**src/rtl/mem_wb_pkg.sv**
```systemverilog
// Shared types and constants for the memory-access / write-back stage.
package mem_wb_pkg;

  localparam int unsigned PC_IDX = 15;

  localparam int unsigned CPSR_N = 31;
  localparam int unsigned CPSR_Z = 30;
  localparam int unsigned CPSR_C = 29;
  localparam int unsigned CPSR_V = 28;

  typedef enum logic [2:0] {IDLE, RD, WR, WB, ACK, DRAIN} state_t;

  typedef enum logic [1:0] {LOAD, STORE, REGWR, NOP} op_t;

  // Operation kind from the ALU's memory / write flags.
  function automatic op_t decode_op(input logic m, input logic w);
    case ({m, w})
      2'b11:   return LOAD;
      2'b10:   return STORE;
      2'b01:   return REGWR;
      default: return NOP;
    endcase
  endfunction

endpackage

```
**src/rtl/mem_wb_stage_sync2.sv**
```systemverilog
// Two-flop level synchroniser for the asynchronous ALU ready line.
module sync2 (
  input  logic clk,
  input  logic reset,
  input  logic d,
  output logic q
);

  logic meta;

  always_ff @(posedge clk) begin
    if (reset) begin
      meta <= 1'b0;
      q    <= 1'b0;
    end else begin
      meta <= d;
      q    <= meta;
    end
  end

endmodule

```
**src/rtl/mem_wb_stage.sv**
```systemverilog
// Memory-access / write-back stage: captures the ALU bundle on synchronised
// ready, performs a RAM load/store or register write, then toggles the trigger.
module mem_wb_stage
  import mem_wb_pkg::*;
#(
  parameter int unsigned DATA_W = 32,
  parameter int unsigned REG_AW = 4,
  parameter int unsigned MEM_AW = 10,
  parameter int unsigned CNT_W  = 16
) (
  input  logic              clk,
  input  logic              reset,
  input  logic [DATA_W-1:0] alu_data1,
  input  logic [DATA_W-1:0] alu_data2,
  input  logic [DATA_W-1:0] alu_cpsr,
  input  logic [DATA_W-1:0] alu_srcdst,
  input  logic              alu_w,
  input  logic              alu_m,
  input  logic              alu_ready,
  output logic              trigger_out,
  output logic [MEM_AW-1:0] mem_addr,
  output logic [DATA_W-1:0] mem_wdata,
  output logic              mem_re,
  output logic              mem_we,
  input  logic [DATA_W-1:0] mem_rdata,
  input  logic              mem_ack,
  output logic              rf_we,
  output logic [REG_AW-1:0] rf_waddr,
  output logic [DATA_W-1:0] rf_wdata,
  output logic              pc_write,
  output logic [DATA_W-1:0] cpsr_q,
  output logic              busy,
  output logic [CNT_W-1:0]  retire_cnt
);

  logic   rdy_s;
  state_t state;
  state_t state_nxt;
  op_t    op_in;
  logic   capture;

  logic              mem_re_nxt;
  logic              mem_we_nxt;
  logic              rf_we_nxt;
  logic              pc_write_nxt;
  logic              busy_nxt;
  logic [REG_AW-1:0] wb_idx_nxt;

  // Upper srcdst bits only matter as a RAM address, never as a register index.
  logic unused_srcdst_hi;
  assign unused_srcdst_hi = ^alu_srcdst[DATA_W-1:MEM_AW];

  sync2 u_rdy_sync (
    .clk   (clk),
    .reset (reset),
    .d     (alu_ready),
    .q     (rdy_s)
  );

  assign op_in   = decode_op(alu_m, alu_w);
  assign capture = (state == IDLE) && rdy_s;

  always_ff @(posedge clk) begin
    if (reset) state <= IDLE;
    else       state <= state_nxt;
  end

  always_comb begin
    state_nxt = state;
    case (state)
      IDLE: begin
        if (rdy_s) begin
          case (op_in)
            LOAD:    state_nxt = RD;
            STORE:   state_nxt = WR;
            REGWR:   state_nxt = WB;
            default: state_nxt = ACK;
          endcase
        end
      end
      RD:      if (mem_ack) state_nxt = WB;
      WR:      if (mem_ack) state_nxt = ACK;
      WB:      state_nxt = ACK;
      ACK:     state_nxt = DRAIN;
      DRAIN:   if (!rdy_s) state_nxt = IDLE;
      default: state_nxt = IDLE;
    endcase
  end

  // Strobes are decoded from the next state so they register in step with it.
  always_comb begin
    mem_re_nxt   = 1'b0;
    mem_we_nxt   = 1'b0;
    rf_we_nxt    = 1'b0;
    busy_nxt     = 1'b1;
    wb_idx_nxt   = capture ? alu_srcdst[REG_AW-1:0] : rf_waddr;
    case (state_nxt)
      RD:      mem_re_nxt = 1'b1;
      WR:      mem_we_nxt = 1'b1;
      WB:      rf_we_nxt  = 1'b1;
      IDLE:    busy_nxt   = 1'b0;
      default: ;
    endcase
    pc_write_nxt = rf_we_nxt && (wb_idx_nxt == REG_AW'(PC_IDX));
  end

  always_ff @(posedge clk) begin
    if (reset) begin
      trigger_out <= 1'b0;
      mem_addr    <= '0;
      mem_wdata   <= '0;
      mem_re      <= 1'b0;
      mem_we      <= 1'b0;
      rf_we       <= 1'b0;
      rf_waddr    <= '0;
      rf_wdata    <= '0;
      pc_write    <= 1'b0;
      cpsr_q      <= '0;
      busy        <= 1'b0;
      retire_cnt  <= '0;
    end else begin
      mem_re   <= mem_re_nxt;
      mem_we   <= mem_we_nxt;
      rf_we    <= rf_we_nxt;
      pc_write <= pc_write_nxt;
      busy     <= busy_nxt;

      if (capture) begin
        cpsr_q   <= alu_cpsr;
        rf_waddr <= alu_srcdst[REG_AW-1:0];
        case (op_in)
          LOAD:  mem_addr <= alu_data2[MEM_AW-1:0];
          STORE: begin
            mem_addr  <= alu_srcdst[MEM_AW-1:0];
            mem_wdata <= alu_data2;
          end
          REGWR: rf_wdata <= alu_data1;
          default: ;
        endcase
      end

      if ((state == RD) && mem_ack) rf_wdata <= mem_rdata;

      if (state == ACK) begin
        trigger_out <= ~trigger_out;
        retire_cnt  <= retire_cnt + CNT_W'(1);
      end
    end
  end

endmodule

```
**config.mk**
```make
export PLATFORM = ihp-sg13g2
export DESIGN_NAME = mem_wb_stage
export DESIGN_NICKNAME = d
export VERILOG_FILES = /design/src/rtl/mem_wb_pkg.sv /design/src/rtl/mem_wb_stage_sync2.sv /design/src/rtl/mem_wb_stage.sv
export SDC_FILE = /design/constraint.sdc
export NUM_CORES = 1
export LEC_CHECK = 0
export ABC_AREA = 0
export BUFFER_PORTS_ARGS = -buffer_cell sg13g2_buf_2
export CAP_MARGIN = 20
export CORE_MARGIN = 20
export CORE_UTILIZATION = 54
export CTS_CLUSTER_DIAMETER = 30
export DETAILED_ROUTE_END_ITERATION = 10
export PLACE_DENSITY_LB_ADDON = 0.15
export SLEW_MARGIN = 20
export SYNTH_ARGS = -nofsm -noshare
export SYNTH_HDL_FRONTEND = slang
export SYNTH_HIERARCHICAL = 1
export SYNTH_SLANG_ARGS = --single-unit
export TNS_END_PERCENT = 1
```
**constraint.sdc**
```tcl
create_clock -name clk -period 2.6 [get_ports clk]
set_clock_uncertainty 0.05 [all_clocks]
set_input_delay 0.26 -clock clk [delete_from_list [all_inputs] [get_ports clk]]
set_output_delay 0.26 -clock clk [all_outputs]
set_load 0.01 [all_outputs]
```
# Word level (Yosys, flattened, before mapping)
# Cells that the tools add are included.
# W data, S select, Z words.
# op_classes
add_sub_neg	1
reduce_logical	12
bitwise_logic	1
shift	0
n_mux	16
n_mul	0
n_lt_le_gt_ge	0
div_mod_pow	0
n_eq_ne	14
# ops
operator	count
$mux W32	3
$pmux W10 S2	1
$pmux W3 S6	1
$add A16 B1 Y16 const B	1
$eq A3 B2 Y1 const B	4
$mux W3	4
$pmux W3 S3	1
$eq A2 B2 Y1 const B	3
$eq A3 B1 Y1 const B	2
$eq A3 B3 Y1 const B	2
$logic_not A3 Y1	2
$pmux W2 S3	1
$reduce_and A2 Y1	3
$reduce_bool A2 Y1	3
$eq A2 B1 Y1 const B	2
$eq A4 B4 Y1 const B	1
$mux W1	4
$mux W4	1
$logic_and A1 B1 Y1	3
$logic_not A2 Y1	1
$not A1 Y1	1
# word_totals
n_memories	0
out_inout_bits	132
ramBits	0
ff_bits	137
mem_bits_ro	0
latchBits	0
input_bits	166
wordCells	59

# Logic depth before layout (Yosys ltp)
# Gate-level depths: netlist of the first run.
# logic_depth
depth_word	9
ltp_mapped	8
mapped_depth_nobuf	5

# Cells and area by module
# The synthesis of the first run kept the hierarchy.
# by_module_without_submodules
module	seq_area_each_um2	cells_per_inst	instances	area_per_inst_um2
mem_wb_stage	6613.5	715	1	12352.4
sync2	98.0	5	1	123.4

# Least setup slack after synthesis of the first run
# Ideal clock, no wire load.
# synth_timing
path_type	register to register
from	reg state[2]
to	reg mem_wdata[10]
arrival_ns	1.020
synth_period_minus_slack_ns	1.198
required_ns	2.422
path_buffers	3
stages_incl_launch_ff	8
slack_ns	1.402
setup_ns	0.128
cell_sequence	dfrbpq_1 buf_8 or2_1 buf_4 nor4_2 buf_8 nand2_2 a21oi_2
# synth_between
elab_chain_len	3
# synth_rtl
element	line_no	text
start, declared	mem_wb_stage.sv:37	state_t state;
start signal, assigned	mem_wb_stage.sv:65	else state <= state_nxt;
$logic_not A3 Y1	mem_wb_stage.sv:61	assign capture = (state == IDLE) && rdy_s;
$logic_and A1 B1 Y1	mem_wb_stage.sv:61	
$reduce_and A2 Y1 (no source line)	n/a	
end signal, assigned	mem_wb_stage.sv:135	mem_wdata <= alu_data2;
end, declared	mem_wb_stage.sv:22	output logic [DATA_W-1:0] mem_wdata,
# No other way between the ends.
# A chain may end at the register's enable or synchronous reset.

# Worst setup path after layout of the first run
# layout_timing
from	reg state[2]
to	reg rf_wdata[17]
# layout_between
elab_chain_len	4
elab_cells_between_ends	8
classes_between	1 x eq/ne; 1 x mux; 6 x reduce/logical
# layout_rtl
element	line_no	text
$eq A3 B1 Y1 / $logic_not A3 Y1 (equally long branches)	mem_wb_stage.sv:142, mem_wb_stage.sv:61	
$logic_and A1 B1 Y1 (on tied branches)	mem_wb_stage.sv:142, mem_wb_stage.sv:61	
$reduce_bool A2 Y1 (no source line)	n/a	
$reduce_and A2 Y1 (no source line)	n/a	
end signal, assigned	mem_wb_stage.sv:137	REGWR: rf_wdata <= alu_data1;
end signal, assigned	mem_wb_stage.sv:142	if ((state == RD) && mem_ack) rf_wdata <= mem_rdata;
end, declared	mem_wb_stage.sv:29	output logic [DATA_W-1:0] rf_wdata,
# Parallel ways exist; a longest one is shown, timed or not.

==> results.ini, run 1 <==
[status]
result_of_the_run = finished with violations
failed_checks = max-fanout violations

[placed_design]
hpwlAfterDp_um = 24300
io_buffers = 275
place.gp.congestion = 0.605
placement.cell_area_um2 = 15900

[cts]
number_of_cts_inserted_buffers = 49
numClockSinks = 137
clock_input_transition_at_the_sequential_cells_of_the_worst_setup_and_hold_paths_ns = 0.02
clock_tree.buffer_depth = 3
worstSkewPairLatency_ns = 0.36
post-cts-setup-buffers = 0
cts_root_buf = buf_8
htreeDepth = 5
cts.repair.resized = 0
cts_hold_buffers = 25
clock_tree_from_tritoncts = built

[logic_synthesis]
main_flop_type_after_synthesis = dfrbpq_1
post_synthesis_average_cell_area_um2 = 17.3
ys_seq_elements = 137
mappedNetlistArea_um2 = 12500
netlist_instances = 720
netlist_top_cells_area = dfrbpq_1, nand2_1, mux2_1, a21oi_1, a21oi_2
ys.warnings.count = 4
synth_top_area_share_pct = 53.8
synth-seq-area-share_pct = 53.8
synth_largest_area_cell = dfrbpq_1
yosys.cell_types.count = 29

[critical_path]
cp_cell_sequence = nor2_1 > buf_1 > buf_1 > buf_1 > buf_1 > nand3_1 > a21oi_1 > mux2_1
timing.critical_path.buf_inv = 4
worst-endpoint-required_ns = 2.79
critical-path-top-cell-by-count = buf_1
cp-end-kind = register
crit_type = reg2reg
critical_path_source_type = register
path_max_fanout = 8
worst_path_dominant_cell_family = buffers and inverters
worst_path_max_delay_cell = dfrbpq_1
worst_path_largest_cell_delay_ns = 0.24
cp_data_arrival_time_ns = 1.90

[timing]
slew_violations = 0
timing.final.hold_violations = 0
achievable-frequency_mhz = 585
setup_viol = 0
tightestPinTransition_ns = 0.508
final.min_clock_period_ns = 1.71
timing.max_slew.rel_slack_pct = 79.7
finalCritPeriodShare_pct = 65.8
pins_over_their_fanout_limit = 1
rsz_0062_raised_after_global_routing = no
finalSetupTns_ns = 0

[global_routing]
first_global_vias = 6643
grt_start_max_net_pins = 17
antenna_found_initial = 0
grt_first_pass_wirelength_um = 45900
grt_overflow = 0
grt_util_all_layers_pct = 11.0

[cells_and_area]
area_growth_pct = 43.4
layout_common_cells = buf_2, dfrbpq_1, tiehi
finalInstanceArea_um2 = 17900
final_net_count = 1386
num_antenna_cells = 0
layout-drive-gt1-share_pct = 31.5
layout.cells.most_common = buf_2

[die]
die_y_um = 192
placement_rows = 39
design.die.area_um2 = 36900
io_pins = 298
fp.coreArea_um2 = 22400
die_width_um = 192
initial_utilization_pct = 55.8
n_tap_cell = 0

[hold_path]
hold_class = in2reg

[pwr]
cellPowerDensity_nw_per_um2 = 333
p_sw_share_pct = 16.8
total_switching_power_mw = 1.00
power_frac_comb_pct = 6.7
vdd_ir_drop_max_uv = 11000
clkPwrFrac_pct = 43.6
share_seq_of_total_power_pct = 49.6
leakage_power_summed_over_all_cells_nw = 419
cell_internal_pwr_mw = 4.96

[drt]
detail_route.first_pass.iterations = 4
viasPerCell = 5.14
remaining_drc_errors = 0
routed_wirelength_um = 30900
ant_nets = 0
post_drt_wl_per_cell_um = 25.2
vias = 6305
drt_first_iter_violations = 406

[run]
max_cap_viol_count = 0

-- flip-flops by register name, indices dropped and copies added, names as in the netlist, 3 cells and up --
signal and flops:
mem_wdata 32, rf_waddr 4, state 3, mem_addr 10, cpsr_q 32, retire_cnt 16, rf_wdata 32
-- per-stage QoR --
stage               hold WS [ns]  total power [mW]  util (%)  worst slack (ns)  cells
CTS                    0.0000238              5.97      79.9             0.876   1225
global placement           0.198              3.34      71.1             0.873   1142
finish                    0.0206              5.96      80.0             0.890   1227
global route             0.00252              6.13      80.0             0.714   1227
floorplan                  0.193              3.18         -              1.40    855
detailed placement         0.205              3.35      71.1             0.887   1142
-- per-layer routing --
layer   global-route usage, %  wire length [um]  up-vias
Metal4                      0               767        2
Metal5                      0                 0        -
Metal2                   28.9             17300     2771
Metal1                      -                 -     3414
Metal3                   16.5             12900      118
-- path summary, 6_finish.rpt --
path / slack (ns) / end / cells past startpoint / startpoint
hold / removal: 0.02 / mem_wdata[27] / 3 / alu_data2[27]
hold reg to reg: 0.21 / u_rdy_sync/q / 1 / u_rdy_sync/meta
setup / recovery: 0.89 / rf_wdata[17] / 8 / state[2]
setup reg to reg: 0.89 / rf_wdata[17] / 8 / state[2]
-- layout make-up --
type / instances / area, um^2
timing repair buffer: 379 / 3490
inverter: 5 / 27.2
multi-input combinational: 511 / 5110
clock buffer: 49 / 1500
tie: 137 / 994
clock inverter: 9 / 49.0
fill: 908 / 4470
sequential: 137 / 6710
-- kinds of logic after synthesis --
family	Yosys count	synth area share [%]
buf+inv	70	5.10
other cells	2	0.116
compound gates	160	13.0
simple gates	300	20.8
flops	137	53.8
mux	44	6.40
xor+xnor	7	0.814
-- power groups by stage --
stage | clock network [mW] | logic [mW] | registers [mW]
final | 2.60 | 0.401 | 2.96
after floorplan | 0 | 0.198 | 2.99
after detailed placement | 0 | 0.367 | 2.98
after CTS | 2.62 | 0.394 | 2.96
after global placement | 0 | 0.363 | 2.98
after global routing | 2.73 | 0.440 | 2.96
-- worst min-delay path, stage by stage --
cell,delay [ns]
buf_2,0.06
nand2_2,0.03
a21oi_2,0.04
-- synthesized netlist by cell type (all sizes together) (5+ instances only) --
master  instances
a21oi         114
and2            5
buf            65
dfrbpq        137
inv             5
mux2           44
nand2         145
nand3          38
nand4          10
nor2           34
nor2b          38
nor3           11
o21ai          44
or3            11
xor2            7
Note: power is estimated with default switching activity, not from simulation.
==> run 2, diff against run 1 <==
CORE_UTILIZATION = 45   (was 54)
clock period = 1.5 ns   (was 2.6 ns; I/O delays follow)
==> run 2 against run 1 <==
Net effect: the run still ends with max-fanout violations unresolved; sequential share of layout area down 1.8 points; clock power up 72%; die area is 16% higher; cell area grew 5.0%; critical path depth fell by 3; critical endpoint is now rf_wdata[16]; largest cell class unchanged; largest power group unchanged.
==> results.ini, run 2 (synthesis gave the netlist of run 1 again) <==
[status]
result_of_the_run = finished with violations
failed_checks = max-fanout violations

[global_routing]
grt_first_pass_wirelength_um = 48700  ; +6.1%
grt_start_max_net_pins = 17  ; unchanged
first_global_vias = 7110  ; +7.0%
grt_util_all_layers_pct = 10.0  ; -0.96 points
antenna_found_initial = 0  ; unchanged
grt_overflow = 0  ; unchanged

[critical_path]
critical_path_source_type = register
cp_cell_sequence = and2_1 > nand2_1 > and2_1 > buf_1 > mux2_1
worst_path_largest_cell_delay_ns = 0.26  ; +0.02 ns
critical-path-top-cell-by-count = and2_1
path_max_fanout = 8  ; unchanged
cp_data_arrival_time_ns = 1.49  ; -0.41 ns
worst_path_dominant_cell_family = simple AND/OR/NAND/NOR gates
timing.critical_path.buf_inv = 1  ; -3
cp-end-kind = register
worst_path_max_delay_cell = buf_1
worst-endpoint-required_ns = 1.69  ; -1.10 ns
crit_type = reg2reg

[timing]
holdWs_ns = 0.0258  ; +0.00523 ns
crit_path_setup_slack_layout_ns = 0.206  ; -0.685 ns
timing.max_slew.rel_slack_pct = 85.3  ; +5.6 points
finalSetupTns_ns = 0  ; unchanged
achievable-frequency_mhz = 773  ; +32%
finalCritPeriodShare_pct = 86.3  ; +21 points
timing.final.hold_violations = 0  ; unchanged
setup_viol = 0  ; unchanged
slew_violations = 0  ; unchanged
tightestPinTransition_ns = 0.369  ; -0.139 ns
rsz_0062_raised_after_global_routing = no
pins_over_their_fanout_limit = 1  ; unchanged
final.min_clock_period_ns = 1.29  ; -0.415 ns

[cts]
clock_input_transition_at_the_sequential_cells_of_the_worst_setup_and_hold_paths_ns = 0.02  ; about the same
numClockSinks = 137  ; unchanged
number_of_cts_inserted_buffers = 49  ; unchanged
clock_tree.buffer_depth = 3  ; unchanged
htreeDepth = 5  ; unchanged
clock_tree_from_tritoncts = built
cts_root_buf = buf_8
post-cts-setup-buffers = 0  ; unchanged
worstSkewPairLatency_ns = 0.36  ; about the same

[drt]
detail_route.first_pass.iterations = 4  ; unchanged
remaining_drc_errors = 0  ; unchanged
post_drt_wl_per_cell_um = 25.0  ; -0.67%
vias = 6565  ; +4.1%
ant_nets = 0  ; unchanged
drt_first_iter_violations = 288  ; -29%
viasPerCell = 5.09  ; -1.0%
routed_wirelength_um = 32300  ; +4.5%

[pwr]
leakage_power_summed_over_all_cells_nw = 658  ; +57%
vdd_ir_drop_max_uv = 4810  ; -56%
power_mw = 10.4  ; +74%
cellPowerDensity_nw_per_um2 = 553  ; +66%

[cells_and_area]
area_growth_pct = 50.6
num_antenna_cells = 0  ; unchanged
layout.cells.most_common = buf_2
layout_common_cells = buf_2, dfrbpq_1, tiehi
reg_top3 = cpsr_q (32), mem_wdata (32), rf_wdata (32)
layout-drive-gt1-share_pct = 30.9  ; -0.55 points
final_non_filler_cells = 1291  ; +5.2%
total_area_of_multi_input_combinational_cells_um2 = 5120  ; about the same
layout.filler_cells = 1274  ; +40%
final_net_count = 1450  ; +4.6%
seqCellArea_um2 = 6710  ; unchanged

[die]
design.die.area_um2 = 42600  ; +16%
die_width_um = 207  ; +7.6%
initial_utilization_pct = 46.2  ; -9.6 points
io_pins = 298  ; unchanged
die_y_um = 207  ; +7.6%
placement_rows = 43  ; +10%
n_tap_cell = 0  ; unchanged
fp.coreArea_um2 = 27000  ; +21%

[placed_design]
place.gp.congestion = 0.596  ; -1.3%
placed_cells_incl_taps = 1163  ; +1.8%
hpwlAfterDp_um = 24600  ; +1.2%
place_worst_setup_slack_ns = 0.118  ; -0.769 ns
io_buffers = 275  ; unchanged

[hold_path]
hold_class = in2reg

[run]
max_cap_viol_count = 0  ; unchanged

[run 2: cell count changes in the layout (fill, tap and decap cells not counted)]
| cell | previous run | this run |
|---|---|---|
| dlygate4sd3_1 | 27 | 70 |
| buf_2 | 275 | 285 |
| buf_1 | 77 | 86 |
| buf_4 | 0 | 1 |
| buf_8 | 33 | 34 |
| nor2_1 | 33 | 32 |
| nor2_2 | 1 | 2 |
[run 2: worst paths after layout]
kind / depth (start not counted) / end / slack, ns / startpoint
worst min register to register: 1 / u_rdy_sync/q / 0.21 / u_rdy_sync/meta
worst max-delay path: 5 / rf_wdata[16] / 0.21 / state[0]
worst max register to register: 5 / rf_wdata[16] / 0.21 / state[0]
worst min-delay path: 3 / rf_we / 0.03 / alu_w
[run 2: routing by layer]
metal	global-route usage (%)	part of all wire, %	vias to the layer above	wire [um]
Metal5	0	0.022	-	7
Metal4	0.431	2.5	2	812
Metal3	16.0	44	109	14300
Metal2	24.7	53	2914	17200
Metal1	-	-	3540	-
[run 2: repair_timing]
action / in CTS / in global routing
gates resized for setup: 0 / 1
setup endpoints to repair: 0 / 24
hold buffers: 70 / 0
hold endpoints to repair: 70 / 0
[run 2: per-stage QoR]
stage / area [um^2] / utilization, %
final: 18800 / 69.6
after global routing: 18800 / 69.6
after CTS: 18800 / 69.6
after detailed placement: 16100 / 59.6
after global placement: 16100 / 59.6
after floorplan: 13500 / -
[run 2: layout make-up]
| type | count | area share [%] |
|---|---|---|
| Multi-Input combinational cell | 511 | 27.2 |
| Tie cell | 137 | 5.29 |
| Clock inverter | 9 | 0.261 |
| Clock buffer | 49 | 8.00 |
| Inverter | 5 | 0.145 |
| Timing Repair Buffer | 443 | 23.4 |
| Sequential cell | 137 | 35.7 |
[run 2: power by group]
group	total, mW	internal, mW	switching (mW)
registers	5.13	5.09	0.0364
logic	0.789	0.398	0.391
clock network	4.48	3.17	1.31
[run 2: worst reg2reg max path, stage by stage (launching register included)]
cell	delay [ns]
dfrbpq_1	0.21
and2_1	0.18
nand2_1	0.08
and2_1	0.19
buf_1	0.26
mux2_1	0.21
==> run 3, diff against run 2 <==
RECOVER_POWER = 25   (was not set)
==> run 3 against run 2 <==
Net effect: the run still ends with max-fanout violations unresolved; via count hardly changed; critical path depth stayed put; die area stayed put; core utilization is 0.44 points lower; sequential power hardly changed; flip-flop and latch count stayed put; final cell count stayed put; total power is 0.14% lower; first-iteration DRC count is 5.6% higher; critical path type unchanged; critical endpoint is now rf_wdata[8]; largest power group unchanged.
==> results.ini, run 3 (synthesis gave the netlist of run 1 again) <==
[die]
fp.coreArea_um2 = 27000  ; unchanged
die_y_um = 207  ; unchanged
die_width_um = 207  ; unchanged
io_pins = 298  ; unchanged
initial_utilization_pct = 46.2  ; unchanged
n_tap_cell = 0  ; unchanged
design.die.area_um2 = 42600  ; unchanged
placement_rows = 43  ; unchanged

[drt]
routed_wirelength_um = 32200  ; -0.36%
ant_nets = 0  ; unchanged
viasPerCell = 5.09  ; about the same
remaining_drc_errors = 0  ; unchanged
detail_route.first_pass.iterations = 4  ; unchanged
post_drt_wl_per_cell_um = 24.9  ; -0.36%
drt_first_iter_violations = 304  ; +5.6%
vias = 6568  ; +0.046%

[cts]
number_of_cts_inserted_buffers = 49  ; unchanged
cts_root_buf = buf_8
htreeDepth = 5  ; unchanged
post-cts-setup-buffers = 0  ; unchanged
clock_tree_from_tritoncts = built
numClockSinks = 137  ; unchanged
worstSkewPairLatency_ns = 0.36  ; about the same
clock_input_transition_at_the_sequential_cells_of_the_worst_setup_and_hold_paths_ns = 0.02  ; about the same
clock_tree.buffer_depth = 3  ; unchanged

[pwr]
share_seq_of_total_power_pct = 49.4  ; about the same
vdd_ir_drop_max_uv = 4810  ; about the same
cell_internal_pwr_mw = 8.65  ; -0.12%
total_switching_power_mw = 1.73  ; -0.28%
leakage_power_summed_over_all_cells_nw = 657  ; -0.20%
power_frac_comb_pct = 7.5  ; about the same
cellPowerDensity_nw_per_um2 = 556  ; +0.49%
p_sw_share_pct = 16.7  ; -0.023 points
clkPwrFrac_pct = 43.1  ; about the same

[cells_and_area]
final_non_filler_cells = 1291  ; unchanged
layout.filler_cells = 1309  ; +2.7%
layout_common_cells = buf_2, buf_1, dfrbpq_1, tiehi, nand2_1
reg_top3 = cpsr_q (32), mem_wdata (32), rf_wdata (32)
layout-drive-gt1-share_pct = 25.9  ; -5.0 points
layout.core_utilization_pct = 69.2  ; -0.44 points
num_antenna_cells = 0  ; unchanged
layout.cells.most_common = buf_2
area_growth_pct = 49.7
final_net_count = 1450  ; unchanged
finalInstanceArea_um2 = 18700  ; -0.63%

[critical_path]
crit_path_end = rf_wdata[8]
cp-end-kind = register
timing.reg2reg.worst_path_depth = 5  ; unchanged
worst-endpoint-required_ns = 1.69  ; about the same
reg2reg_slack_ns = 0.20  ; about the same
cp_data_arrival_time_ns = 1.49  ; about the same
crit_type = reg2reg
path_max_fanout = 8  ; unchanged
rr_endpoint = rf_wdata[8]
critical_path_source_type = register
startpoint = state[0]
regToRegStartpoint = state[0]

[timing]
slew_violations = 0  ; unchanged
finalSetupTns_ns = 0  ; unchanged
achievable-frequency_mhz = 770  ; -0.35%
setup_viol = 0  ; unchanged
finalCritPeriodShare_pct = 86.6  ; +0.30 points
final.min_clock_period_ns = 1.30  ; +0.00453 ns
tightestPinTransition_ns = 0.369  ; unchanged
timing.final.hold_violations = 0  ; unchanged
crit_path_setup_slack_layout_ns = 0.201  ; -0.00453 ns
timing.max_slew.rel_slack_pct = 85.3  ; unchanged
pins_over_their_fanout_limit = 1  ; unchanged
rsz_0062_raised_after_global_routing = no

[hold_path]
hold_class = in2reg

[placed_design]
place.gp.congestion = 0.596  ; unchanged
place_worst_setup_slack_ns = 0.118  ; unchanged
hpwlAfterDp_um = 24600  ; unchanged
placement.cell_area_um2 = 16100  ; unchanged
placed_cells_incl_taps = 1163  ; unchanged
io_buffers = 275  ; unchanged

[status]
failed_checks = max-fanout violations
result_of_the_run = finished with violations

[global_routing]
grt_util_all_layers_pct = 10.0  ; unchanged
grt_start_max_net_pins = 17  ; unchanged
grt_overflow = 0  ; unchanged
first_global_vias = 7110  ; unchanged
antenna_found_initial = 0  ; unchanged
grt_first_pass_wirelength_um = 48700  ; unchanged

[run]
max_cap_viol_count = 0  ; unchanged

## run 3: cell types whose count changed in the layout (fill, tap and decap cells not counted)
cell   change
buf_1     +65
buf_2     -65
## run 3: area by class of cell
class | count | area, um^2 | area share [%]
Clock buffer | 49 | 1500 | 8.05
Inverter | 5 | 27.2 | 0.146
Multi-Input combinational cell | 511 | 5120 | 27.4
Sequential cell | 137 | 6710 | 35.9
Timing Repair Buffer | 443 | 4270 | 22.9
Tie cell | 137 | 994 | 5.32
Clock inverter | 9 | 49.0 | 0.262
## run 3: stage by stage
stage	hold WS (ns)	total power [mW]
3_3_place_gp	0.199	5.81
3_5_place_dp	0.201	5.82
5_1_grt	0.00516	10.7
4_1_cts	0.000693	10.4
6_report	0.0257	10.4
2_1_floorplan	0.153	5.52
## run 3: layer usage
metal,up-vias,wire length (um),GRT usage [%]
Metal1,3544,-,-
Metal2,2898,17000,24.7
Metal3,126,14300,16.0
Metal4,0,885,0.431
Metal5,-,0,0
## run 3: worst max-delay path, stage by stage (launching register included)
cell and delay (ns):
dfrbpq_1 0.21, and2_1 0.18, nand2_1 0.08, and2_1 0.19
buf_1 0.25, mux2_1 0.21
## run 3: what timing repair did
| action | 4_1_cts | 5_1_grt |
|---|---|---|
| hold endpoints to repair | 70 | 0 |
| setup endpoints to repair | 0 | 24 |
| gates resized for setup | 0 | 1 |
| hold buffers | 70 | 0 |
## run 3: worst min-delay path by stage
stage / from / endpoint / slack [ns] / cells after the start
final: alu_w / rf_we / 0.03 / 3
after detailed placement: u_rdy_sync/meta / u_rdy_sync/q / 0.20 / 1
after global routing: alu_srcdst[8] / mem_addr[8] / 0.005 / 4
after CTS: alu_srcdst[4] / mem_addr[4] / 0.0007 / 4
after global placement: u_rdy_sync/meta / u_rdy_sync/q / 0.20 / 1
after floorplan: reset / u_rdy_sync/meta / 0.15 / 1
## run 3: power groups by stage
| stage | combinational, mW | sequential, mW | clock (mW) |
|---|---|---|---|
| after floorplan | 0.343 | 5.17 | 0 |
| after global placement | 0.653 | 5.16 | 0 |
| after detailed placement | 0.658 | 5.16 | 0 |
| after CTS | 0.776 | 5.13 | 4.53 |
| after global routing | 0.853 | 5.13 | 4.72 |
| final | 0.778 | 5.13 | 4.48 |
